$ cat src/rtl/operand_stage.sv
// ID/EX operand stage: captures register-file read data and forwards EX/WB results.
// It stalls on load-use hazards and issues operands to EX over a valid/ready handshake.
// Define OPERAND_STAGE_PERF_EN to add saturating stall/forward performance counters.
module operand_stage #(
  parameter int XLEN  = 32,
  parameter int RADDR = 5
) (
  input  logic             clk,
  input  logic             rst_n,
  input  logic             in_valid,
  output logic             in_ready,
  input  logic [RADDR-1:0] rs1,
  input  logic [RADDR-1:0] rs2,
  input  logic [XLEN-1:0]  rd1,
  input  logic [XLEN-1:0]  rd2,
  input  logic [RADDR-1:0] rd,
  input  logic [XLEN-1:0]  imm,
  input  logic             use_imm,
  input  logic             reg_write,
  input  logic             mem_read,
  input  logic             mem_write,
  input  logic [RADDR-1:0] ex_rd,
  input  logic             ex_reg_write,
  input  logic             ex_mem_read,
  input  logic [XLEN-1:0]  ex_result,
  input  logic [RADDR-1:0] wb_rd,
  input  logic             wb_we,
  input  logic [XLEN-1:0]  wb_data,
  input  logic             flush,
  output logic             out_valid,
  input  logic             out_ready,
  output logic [XLEN-1:0]  op_a,
  output logic [XLEN-1:0]  op_b,
  output logic [XLEN-1:0]  store_data,
  output logic [RADDR-1:0] out_rd,
  output logic             out_reg_write,
  output logic             out_mem_read,
  output logic             out_mem_write
`ifdef OPERAND_STAGE_PERF_EN
  ,
  output logic [31:0]      stall_cnt,
  output logic [31:0]      fwd_ex_cnt,
  output logic [31:0]      fwd_wb_cnt
`endif
);

  localparam logic [RADDR-1:0] REG_ZERO  = {RADDR{1'b0}};
  localparam logic [XLEN-1:0]  DATA_ZERO = {XLEN{1'b0}};

  function automatic logic [XLEN-1:0] pick_operand(
    input logic            is_x0,
    input logic            ex_hit,
    input logic            wb_hit,
    input logic [XLEN-1:0] ex_val,
    input logic [XLEN-1:0] wb_val,
    input logic [XLEN-1:0] rf_val
  );
    logic [XLEN-1:0] res;
    if (is_x0) begin
      res = DATA_ZERO;
    end else if (ex_hit) begin
      res = ex_val;
    end else if (wb_hit) begin
      res = wb_val;
    end else begin
      res = rf_val;
    end
    return res;
  endfunction

  logic             ex_fwd_ok;
  logic             rs1_x0, rs2_x0;
  logic             rs1_ex_hit, rs2_ex_hit;
  logic             rs1_wb_hit, rs2_wb_hit;
  logic             rs2_used;
  logic             hazard;
  logic             advance;
  logic [XLEN-1:0]  rs1_val, rs2_val;

  logic             out_valid_q, out_valid_d;
  logic [XLEN-1:0]  op_a_q, op_a_d;
  logic [XLEN-1:0]  op_b_q, op_b_d;
  logic [XLEN-1:0]  store_data_q, store_data_d;
  logic [RADDR-1:0] out_rd_q, out_rd_d;
  logic             out_reg_write_q, out_reg_write_d;
  logic             out_mem_read_q, out_mem_read_d;
  logic             out_mem_write_q, out_mem_write_d;

  // Forwarding hit detection, operand selection and load-use hazard; EX beats WB, x0 beats both.
  always_comb begin
    ex_fwd_ok  = ex_reg_write && !ex_mem_read;
    rs1_x0     = (rs1 == REG_ZERO);
    rs2_x0     = (rs2 == REG_ZERO);
    rs1_ex_hit = !rs1_x0 && ex_fwd_ok && (ex_rd == rs1);
    rs2_ex_hit = !rs2_x0 && ex_fwd_ok && (ex_rd == rs2);
    rs1_wb_hit = !rs1_x0 && !rs1_ex_hit && wb_we && (wb_rd == rs1);
    rs2_wb_hit = !rs2_x0 && !rs2_ex_hit && wb_we && (wb_rd == rs2);
    rs1_val    = pick_operand(rs1_x0, rs1_ex_hit, rs1_wb_hit, ex_result, wb_data, rd1);
    rs2_val    = pick_operand(rs2_x0, rs2_ex_hit, rs2_wb_hit, ex_result, wb_data, rd2);
    rs2_used   = !use_imm || mem_write;
    hazard     = in_valid && ex_mem_read && (ex_rd != REG_ZERO) &&
                 ((ex_rd == rs1) || ((ex_rd == rs2) && rs2_used));
    advance    = !out_valid_q || out_ready;
    in_ready   = flush || (advance && !hazard);
  end

  // Next-state selection for the issue register; control bits are cleared whenever nothing issues.
  always_comb begin
    out_valid_d     = out_valid_q;
    op_a_d          = op_a_q;
    op_b_d          = op_b_q;
    store_data_d    = store_data_q;
    out_rd_d        = out_rd_q;
    out_reg_write_d = out_reg_write_q;
    out_mem_read_d  = out_mem_read_q;
    out_mem_write_d = out_mem_write_q;
    if (flush || (advance && hazard) || (advance && !in_valid)) begin
      out_valid_d     = 1'b0;
      out_reg_write_d = 1'b0;
      out_mem_read_d  = 1'b0;
      out_mem_write_d = 1'b0;
    end else if (advance) begin
      out_valid_d     = 1'b1;
      op_a_d          = rs1_val;
      op_b_d          = use_imm ? imm : rs2_val;
      store_data_d    = rs2_val;
      out_rd_d        = rd;
      out_reg_write_d = reg_write;
      out_mem_read_d  = mem_read;
      out_mem_write_d = mem_write;
    end else begin
      out_valid_d     = out_valid_q;
    end
  end

  // Issue register toward EX.
  always_ff @(posedge clk or negedge rst_n) begin
    if (!rst_n) begin
      out_valid_q     <= 1'b0;
      op_a_q          <= DATA_ZERO;
      op_b_q          <= DATA_ZERO;
      store_data_q    <= DATA_ZERO;
      out_rd_q        <= REG_ZERO;
      out_reg_write_q <= 1'b0;
      out_mem_read_q  <= 1'b0;
      out_mem_write_q <= 1'b0;
    end else begin
      out_valid_q     <= out_valid_d;
      op_a_q          <= op_a_d;
      op_b_q          <= op_b_d;
      store_data_q    <= store_data_d;
      out_rd_q        <= out_rd_d;
      out_reg_write_q <= out_reg_write_d;
      out_mem_read_q  <= out_mem_read_d;
      out_mem_write_q <= out_mem_write_d;
    end
  end

  assign out_valid     = out_valid_q;
  assign op_a          = op_a_q;
  assign op_b          = op_b_q;
  assign store_data    = store_data_q;
  assign out_rd        = out_rd_q;
  assign out_reg_write = out_reg_write_q;
  assign out_mem_read  = out_mem_read_q;
  assign out_mem_write = out_mem_write_q;

`ifdef OPERAND_STAGE_PERF_EN
  localparam logic [31:0] CNT_MAX = 32'hFFFF_FFFF;

  logic        accept;
  logic        uses_ex, uses_wb;
  logic [31:0] stall_cnt_q, stall_cnt_d;
  logic [31:0] fwd_ex_cnt_q, fwd_ex_cnt_d;
  logic [31:0] fwd_wb_cnt_q, fwd_wb_cnt_d;

  // Saturating event counters; forwards count once per issued instruction, rs2 only when it is read.
  always_comb begin
    accept  = !flush && advance && !hazard && in_valid;
    uses_ex = rs1_ex_hit || (rs2_used && rs2_ex_hit);
    uses_wb = rs1_wb_hit || (rs2_used && rs2_wb_hit);
    if (!flush && advance && hazard && (stall_cnt_q != CNT_MAX)) begin
      stall_cnt_d = stall_cnt_q + 32'd1;
    end else begin
      stall_cnt_d = stall_cnt_q;
    end
    if (accept && uses_ex && (fwd_ex_cnt_q != CNT_MAX)) begin
      fwd_ex_cnt_d = fwd_ex_cnt_q + 32'd1;
    end else begin
      fwd_ex_cnt_d = fwd_ex_cnt_q;
    end
    if (accept && uses_wb && (fwd_wb_cnt_q != CNT_MAX)) begin
      fwd_wb_cnt_d = fwd_wb_cnt_q + 32'd1;
    end else begin
      fwd_wb_cnt_d = fwd_wb_cnt_q;
    end
  end

  // Counter registers.
  always_ff @(posedge clk or negedge rst_n) begin
    if (!rst_n) begin
      stall_cnt_q  <= 32'd0;
      fwd_ex_cnt_q <= 32'd0;
      fwd_wb_cnt_q <= 32'd0;
    end else begin
      stall_cnt_q  <= stall_cnt_d;
      fwd_ex_cnt_q <= fwd_ex_cnt_d;
      fwd_wb_cnt_q <= fwd_wb_cnt_d;
    end
  end

  assign stall_cnt  = stall_cnt_q;
  assign fwd_ex_cnt = fwd_ex_cnt_q;
  assign fwd_wb_cnt = fwd_wb_cnt_q;
`endif

endmodule

$ cat config.mk
export PLATFORM = ihp-sg13g2
export DESIGN_NAME = operand_stage
export DESIGN_NICKNAME = d
export VERILOG_FILES = /design/src/rtl/operand_stage.sv
export SDC_FILE = /design/constraint.sdc
export NUM_CORES = 1
export LEC_CHECK = 0
export BUFFER_PORTS_ARGS = -buffer_cell sg13g2_buf_2
export CORE_ASPECT_RATIO = 1.4
export CORE_MARGIN = 20
export CORE_UTILIZATION = 28
export CTS_CLUSTER_DIAMETER = 60
export DETAILED_ROUTE_END_ITERATION = 10
export GPL_ROUTABILITY_DRIVEN = 0
export HOLD_SLACK_MARGIN = 0.03
export PLACE_DENSITY_LB_ADDON = 0.08
export SLEW_MARGIN = 5
export SYNTH_ARGS = -nofsm -noshare
export SYNTH_HDL_FRONTEND = slang
export SYNTH_SLANG_ARGS = --single-unit
$ cat constraint.sdc
create_clock -name clk -period 1.4 [get_ports clk]
set_clock_uncertainty 0.15 [all_clocks]
set_input_delay 0.28 -clock clk [delete_from_list [all_inputs] [get_ports clk]]
set_output_delay 0.28 -clock clk [all_outputs]
set_load 0.05 [all_outputs]
==> results of run 1 <==
[area by class of cell]
type | count | area share [%]
clock buffer | 17 | 3.874
clock inverter | 7 | 0.1970
inverter | 37 | 1.041
multi-input combinational | 543 | 30.46
sequential | 105 | 26.59
timing repair buffer | 543 | 37.84
[worst paths after layout]
| check | endpoint | start |
|---|---|---|
| max | in_ready | rs1[1] |
| min | op_b[26]$_DFFE_PN0P_ | imm[26] |
| max reg2reg | op_a[0]$_DFFE_PN0P_ | out_valid$_DFFE_PN0P_ |
| min reg2reg | op_a[26]$_DFFE_PN0P_ | op_a[26]$_DFFE_PN0P_ |
| max in group asynchronous | op_a[31]$_DFFE_PN0P_ | rst_n |
| min in group asynchronous | op_b[11]$_DFFE_PN0P_ | rst_n |
[worst reg2reg max path, stage by stage, from the launching register on]
cell and delay [ps]:
dfrbpq_1 180, nand2b_1 50, and2_1 110, o21ai_1 100, buf_8 140, a21o_1 150
buf_8 110, buf_8 90, o21ai_1 90
[sequential cells by signal (all words and copies together), names as in the netlist]
| register | count |
|---|---|
| out_mem_write | 1 |
| out_reg_write | 1 |
| op_a | 32 |
| out_mem_read | 1 |
| op_b | 32 |
| out_valid | 1 |
| store_data | 32 |
| out_rd | 5 |
[stage by stage]
stage	setup TNS (ps)	instances	utilization (%)	setup WS [ps]	power, uW
final	-3946	1252	46.62	-192.4	10240
after global routing	-8720	1252	46.62	-248.1	10600
after CTS	-7913	1237	42.99	-219.9	10110
after detailed placement	-33100	1167	38.88	-375.1	7306
after global placement	-30240	1167	38.88	-327.8	7308
after floorplan	-3299	748	-	-55.70	6297
[placed cells by master, fill, tap and decap left out, drive strengths merged]
cell type,instances
o21ai,108
nor2,29
and2,2
dlygate4sd3,36
nor3,2
or2,3
nor4,3
a221oi,3
nand2,98
a21o,58
nand3,3
xnor2,4
nor2b,3
buf,524
nand2b,8
and4,2
a21oi,122
mux2,44
inv,44
dfrbpq,105
and3,2
a22oi,34
xor2,14
nand4,1
[layer usage]
| metal | GRT usage (%) | vias to the layer above | part of all wire, % |
|---|---|---|---|
| Metal5 | 0 | - | 0 |
| Metal4 | 0 | 0 | 2.0 |
| Metal3 | 15.29 | 127 | 47 |
| Metal2 | 21.31 | 3281 | 51 |
| Metal1 | - | 3709 | - |
[where the power goes]
| group | switching (uW) | internal (uW) |
|---|---|---|
| Combinational | 1610 | 1110 |
| Sequential | 191 | 4650 |
| Clock | 947 | 1730 |
| Total | 2750 | 7490 |
[what timing repair did]
| action | 4_1_cts | 5_1_grt |
|---|---|---|
| gates resized for setup | 36 | 123 |
| setup buffers | 32 | 21 |
| hold buffers | 30 | 6 |
| endpoints found under the hold margin | 30 | 6 |
| pin swaps | 13 | 49 |
| setup endpoints to repair | 35 | 105 |
[cells by family (layout without fill, tap and decap cells)]
| kind of cell | Yosys count | count (layout) |
|---|---|---|
| AOI/OAI and AO/OA | 325 | 325 |
| xor gates and xnor gates | 18 | 18 |
| buffers and inverters | 100 | 604 |
| DFF | 105 | 105 |
| muxes | 44 | 44 |
| and+or+nand+nor | 156 | 156 |
==> impl_metrics.toml, run 1 <==
[run_status]
status = "finished, violations left"
violations = "fanout limit, setup timing"

[drt]
routed_via_density = 5.685
drt_iter0_drc = 362
drc = 0
vias = 7117
first_pass_iters = 4
drt_wl_total_mm = 42.81
wl_metal2_mm = 21.75
drtAntennaViolNets = 0
wl_metal4_um = 854
wl_metal3_mm = 20.20
wl_per_cell_um = 34.19

[yosys]
yosys.area_share.simple_pct = 10.40
synth_xor_area_share_pct = 2.187
ys_warn_count = 1
synth_comb_area_leader = "compound AO/OA/AOI/OAI gates"
yosysUniqueCellTypes = 29
synth_common_cells = "o21ai_1 (108), dfrbpq_1 (105), a21oi_1 (97), nand2_1 (96), a21o_1 (58)"
synth_mux_area_share_pct = 6.682
yosysMostFrequentCell = "o21ai_1"
netlist_area_um2 = 11950
yosys_most_used_dff = "dfrbpq_1"
yosysTopAreaCell = "dfrbpq_1"
synth_top_area_share_pct = 43.05
syn_inst = 748
ys_seq_elements = 105
synth.area.top_cells = "dfrbpq_1 (43%), o21ai_1 (8.2%), a21oi_1 (7.4%), mux2_1 (6.7%), a21o_1 (6.2%)"
synth-seq-area-share_pct = 43.05
synth_area_per_cell_um2 = 15.98
synth_compound_area_share_pct = 28.22
syn_nets = 945

[placement]
placed_cell_area_um2 = 16130
hpwl_mm = 35.51
io_buffers = 302

[hold_path]
holdCritPathClass = "input port to register"
hold_depth = 3

[job]
cap_violations = 0

[setup_path]
arrival_ps = 1160
r2r_slack_ps = 110
path_cells = "buf_16 > buf_16 > xor2_1 > nor3_2 > a22oi_1 > buf_1 > or2_1 > a21o_2 > buf_8"
worstPathMaxFanout = 2
max_stage_delay_ps = 140
cpMostUsedCell = "buf_16"
path_buf_inv = 4
cpLargestDelayFamily = "buffers and inverters"
endpoint_kind = "output port"
worst_r2r_path_depth = 8
critPathKind = "input port to output port"
startpoint_type = "input port"
crit_slowest_cell = "a21o_2"
worst-path-stages = 9
critPathRequiredTime_ps = 970

[floorplanning]
die_area_um2 = 61040
initial_core_util_pct = 28.80
io_pins = 303
core_um2 = 41490
die_y_um = 284.4
rows = 63
fp.dieW_um = 214.6
tapCellCount = 0

[cts]
cts_tree = "done"
clk_pin_slew_ps = 30
h-tree-depth = 4
cts_buffer_depth = 2
cts-buffers-inserted = 17
cts-root-buf = "buf_8"
clk_latency_ps = 300
cts_sinks = 105

[grt]
grt_overflow = 0
grt_util_all_layers_pct = 9.015
grt_max_degree = 17
grt_pass1_vias = 7526
antenna_found_initial = 0
grt_pass1_wl_mm = 59.10

[finish]
final-seq-area_um2 = 5144
diodes = 0
drive_gt1_share_pct = 40.73
nFillCells = 2485
design_area_um2 = 19340
area_growth_pct = 61.87
multi_input_area_um2 = 5891
final_nets = 1444

[timing]
finalMaxSlewViolations = 0
maxSlewHeadroom_pct = 87.05
rsz0062_at_grt = "yes"
worst_slack_ps = -192.4
period_needed_ps = 1592
drv_fanout = 1
hold_violations = 0
setup_viol = 91
holdWs_ps = 54.60
clock.fmax_ghz = 0.6280
finalCritPeriodShare_pct = 113.7
max_slew.worst_pin.slew_ps = 324.7

[pwr]
peakVddDrop_uv = 7306
cellLeakagePower_uw = 1.569
p_per_area_nw_per_um2 = 529.3
Note: power is estimated with default switching activity, not from simulation.
==> inputs of run 2 (changes only) <==
- CELL_PAD_IN_SITES_DETAIL_PLACEMENT: not set -> 1
- CELL_PAD_IN_SITES_GLOBAL_PLACEMENT: not set -> 1
==> impl_metrics.toml, run 2 (same netlist as run 1, synthesis figures left out) <==
[setup_path]
path_buf_inv = 4
startpoint_type = "input port"
path_cells = "buf_8 > buf_2 > xor2_1 > nor3_2 > a22oi_1 > buf_1 > or2_1 > a21o_2 > buf_8"
crit_slowest_cell = "a21o_2"
cpMostUsedCell = "buf_8"
cpLargestDelayFamily = "buffers and inverters"
arrival_ps = 1190
endpoint_kind = "output port"
worstPathMaxFanout = 3
max_stage_delay_ps = 140
critPathRequiredTime_ps = 970
critPathKind = "input port to output port"

[pwr]
cellLeakagePower_uw = 1.465
clockPowerShare_pct = 26.2
p_int_uw = 7487
seq_power_share_pct = 47.2
peakVddDrop_uv = 12490
switching_share_pct = 26.91
p_per_area_nw_per_um2 = 531.6
comb_power_share_pct = 26.6
p_sw_uw = 2757

[timing]
period_needed_ps = 1617
holdWs_ps = 37.64
drv_fanout = 1
clock.fmax_ghz = 0.6185
rsz0062_at_grt = "yes"
finalCritPeriodShare_pct = 115.5
hold_violations = 0
worst_slack_ps = -216.7
setup_viol = 102
finalMaxSlewViolations = 0
maxSlewHeadroom_pct = 89.72
max_slew.worst_pin.slew_ps = 257.7

[floorplanning]
rows = 63
initial_core_util_pct = 28.80
fp.dieW_um = 214.6
die_y_um = 284.4
core_um2 = 41490
tapCellCount = 0
die_area_um2 = 61040
io_pins = 303

[cts]
clk_latency_ps = 300
cts-root-buf = "buf_8"
cts_buffer_depth = 2
cts_tree = "done"
h-tree-depth = 4
cts-buffers-inserted = 17
clk_pin_slew_ps = 30
cts_sinks = 105

[drt]
drc = 0
drtAntennaViolNets = 0
wl_metal2_mm = 22.52
drt_iter0_drc = 283
vias = 7097
wl_metal3_mm = 21.12
wl_per_cell_um = 34.97
routed_via_density = 5.637
wl_metal4_um = 382
first_pass_iters = 4
drt_wl_total_mm = 44.02

[grt]
grt_pass1_wl_mm = 61.34
grt_pass1_vias = 7828
antenna_found_initial = 0
grt_util_all_layers_pct = 9.323
grt_overflow = 0
grt_max_degree = 17

[placement]
dp_slack_ps = -529.4
hpwl_mm = 36.43
io_buffers = 302

[finish]
multi_input_area_um2 = 5826
mostFrequentLayoutCell = "buf_2"
area_growth_pct = 61.27
final-seq-area_um2 = 5144
diodes = 0
nFillCells = 2853
drive_gt1_share_pct = 40.43
final_nets = 1451
most-common-layout-cells = "buf_2 (321), o21ai_1 (108), dfrbpq_1 (105)"

[job]
cap_violations = 0

[run_status]
violations = "fanout limit, setup timing"
status = "finished, violations left"

[hold_path]
holdCritPathClass = "input port to register"
[run 2: cell count changes in the layout (fill, tap and decap cells not counted), sizes merged]
| cell | previous run | this run |
|---|---|---|
| buf | 524 | 531 |
[run 2: path summary, 6_finish.rpt]
check	startpoint	to	slack [ps]	cells past startpoint
max in group asynchronous	rst_n	store_data[8]$_DFFE_PN0P_	550	3
max reg2reg	out_valid$_DFFE_PN0P_	op_a[11]$_DFFE_PN0P_	130	8
max	rs1[1]	in_ready	-220	9
min in group asynchronous	rst_n	out_rd[0]$_DFFE_PN0P_	220	2
min reg2reg	op_a[7]$_DFFE_PN0P_	op_a[7]$_DFFE_PN0P_	130	2
min	imm[6]	op_b[6]$_DFFE_PN0P_	40	3
[run 2: per-layer routing]
| metal | vias to the layer above | GRT usage, % | share of wire [%] |
|---|---|---|---|
| Metal1 | 3727 | - | - |
| Metal2 | 3315 | 21.81 | 51 |
| Metal3 | 55 | 15.99 | 48 |
| Metal4 | 0 | 0 | 0.87 |
| Metal5 | - | 0 | 0 |
[run 2: final cells by class]
class | instances | share of cell area [%]
clock buffer | 17 | 3.889
clock inverter | 7 | 0.1977
inverter | 37 | 1.045
multi-input combinational | 543 | 30.23
sequential | 105 | 26.69
timing repair buffer | 550 | 37.94
[run 2: timing repair]
action                                  4_1_cts  5_1_grt
setup buffers                                14       23
hold buffers                                 33        3
gates cloned                                  0        0
endpoints found under the hold margin        33        3
pin swaps                                    24       27
endpoints found under the setup margin       72      105
resized for setup                            49      103
[run 2: worst reg2reg max path: stages (launching register included)]
cell and delay [ps]:
dfrbpq_1 180, nand2b_1 50, and2_1 90, o21ai_1 90, buf_8 130, a21o_2 170
buf_8 110, buf_16 80, o21ai_1 80
[run 2: metrics by stage]
stage | cells | power (uW) | TNS [ps] | util (%) | cell area, um2
after floorplan | 748 | 6297 | -3299 | - | 12190
after global placement | 1168 | 7285 | -35010 | 38.75 | 16080
after detailed placement | 1169 | 7300 | -39180 | 38.76 | 16080
after CTS | 1239 | 10140 | -6866 | 43.20 | 17930
after global routing | 1259 | 10620 | -18410 | 46.44 | 19270
final | 1259 | 10240 | -11590 | 46.44 | 19270
[run 2: power by group through the flow]
stage | combinational, uW | clock, uW | sequential [uW]
finish | 2730 | 2680 | 4840
global route | 2890 | 2850 | 4880
CTS | 2550 | 2750 | 4840
detailed placement | 2440 | 0 | 4860
global placement | 2420 | 0 | 4860
floorplan | 615 | 0 | 5680
==> inputs of run 3 (changes only) <==
- CORE_UTILIZATION: 28 -> 35
==> impl_metrics.toml, run 3 (same netlist as run 1, synthesis figures left out) <==
[finish]
most-common-layout-cells = "buf_2 (323), o21ai_1 (108), dfrbpq_1 (105)"
nFillCells = 2304
drive_gt1_share_pct = 38.00
diodes = 0
mostFrequentLayoutCell = "buf_2"
final_cells = 1229
area_growth_pct = 51.85
multi_input_area_um2 = 5712
final_nets = 1421
utilization_pct = 53.99
final-seq-area_um2 = 5144

[setup_path]
max_stage_delay_ps = 180
critPathRequiredTime_ps = 970
critPathKind = "input port to output port"
arrival_ps = 1180
r2r_slack_ps = 60
worstPathMaxFanout = 2
worstReg2RegEnd = "op_a[16]$_DFFE_PN0P_"
path_cells = "buf_16 > xor2_1 > nor4_2 > a22oi_1 > buf_1 > or2_1 > a21o_2 > buf_8"
endpoint_kind = "output port"
crit_slowest_cell = "nor4_2"
reg2reg_from = "out_valid$_DFFE_PN0P_"
startpoint_type = "input port"
worst_r2r_path_depth = 9

[grt]
grt_overflow = 0
grt_max_degree = 17
antenna_found_initial = 0
grt_pass1_vias = 7773
grt_util_all_layers_pct = 10.57
grt_pass1_wl_mm = 59.05

[placement]
placed_cells = 1166
hpwl_mm = 33.95
io_buffers = 302

[pwr]
cellLeakagePower_uw = 1.019
peakVddDrop_uv = 15320
p_total_uw = 10050
p_per_area_nw_per_um2 = 553.9

[cts]
h-tree-depth = 4
cts-root-buf = "buf_8"
cts-buffers-inserted = 17
cts_tree = "done"
cts_buffer_depth = 2
cts_sinks = 105
clk_latency_ps = 300
clk_pin_slew_ps = 30

[timing]
max_slew.worst_pin.slew_ps = 276.3
hold_violations = 0
period_needed_ps = 1611
rsz0062_at_grt = "yes"
maxSlewHeadroom_pct = 88.98
worst_slack_ps = -211.2
final.setup.tns_ps = -713.3
clock.fmax_ghz = 0.6207
drv_fanout = 1
finalMaxSlewViolations = 0
setup_viol = 49
finalCritPeriodShare_pct = 115.1

[floorplanning]
fp.dieW_um = 196.2
die_y_um = 258.6
rows = 57
tapCellCount = 0
io_pins = 303
core_um2 = 33610
die_area_um2 = 50730
initial_core_util_pct = 35.55

[drt]
drc = 0
wl_per_cell_um = 33.33
vias = 7031
drtAntennaViolNets = 0
first_pass_iters = 4
drt_iter0_drc = 307
routed_via_density = 5.721
drt_wl_total_mm = 40.97

[hold_path]
hp-start = "imm[7]"
min_to = "op_b[7]$_DFFE_PN0P_"
holdCritPathClass = "input port to register"
hold_depth = 3

[run_status]
violations = "fanout limit, setup timing"
status = "finished, violations left"

[job]
cap_violations = 0
run 3: power by group:
part	switching, uW	internal, uW	total, uW
clock	937	1730	2670
combinational	1550	981	2530
sequential	197	4650	4850
total	2690	7360	10100
run 3: cell type report:
| cell class | count | area share, % |
|---|---|---|
| multi-input cells | 543 | 31.48 |
| inverters | 37 | 1.110 |
| clock buffers | 17 | 4.130 |
| clock inverters | 7 | 0.2100 |
| flip-flops and latches | 105 | 28.35 |
| repair buffers | 520 | 34.73 |
run 3: routing by layer:
metal   global-route usage [%]  wire length (um)  up-vias  part of all wire (%)
Metal3                   17.55             19500       62                    48
Metal1                       -                 -     3665                     -
Metal5                       0                 0        -                     0
Metal4                  0.1419               312        0                  0.76
Metal2                   25.52             21150     3304                    52
run 3: per-stage QoR:
step / hold WS, ps / cell area [um2] / setup slack (ps)
final: 46.88 / 18150 / -211.2
after global routing: 30.96 / 18150 / -250.0
after CTS: 30.73 / 17580 / -222.9
after detailed placement: 126.8 / 16080 / -467.3
after global placement: 121.9 / 16080 / -333.7
after floorplan: 182.7 / 12190 / -55.70
run 3: worst max-delay path: cells and delay by family:
family | cells | cell delay [ps]
compound gates | 2 | 260
buf+inv | 3 | 240
simple gates | 2 | 310
xor+xnor | 1 | 110
run 3: how the worst max path moves through the flow:
stage,start,to,slack [ps]
finish,rs2[3],in_ready,-210
CTS,rs2[3],in_ready,-220
floorplan,ex_rd[3],out_rd[3]$_DFFE_PN0P_,-60
global placement,ex_rd[3],op_b[11]$_DFFE_PN0P_,-330
global route,rs2[0],in_ready,-250
detailed placement,ex_rd[1],op_b[12]$_DFFE_PN0P_,-470
run 3: what timing repair did:
item	in CTS	in global routing
endpoints found under the setup margin	74	105
gates resized for setup	29	55
endpoints found under the hold margin	24	0
pin swaps	48	22
setup buffers	17	10
hold buffers	25	0
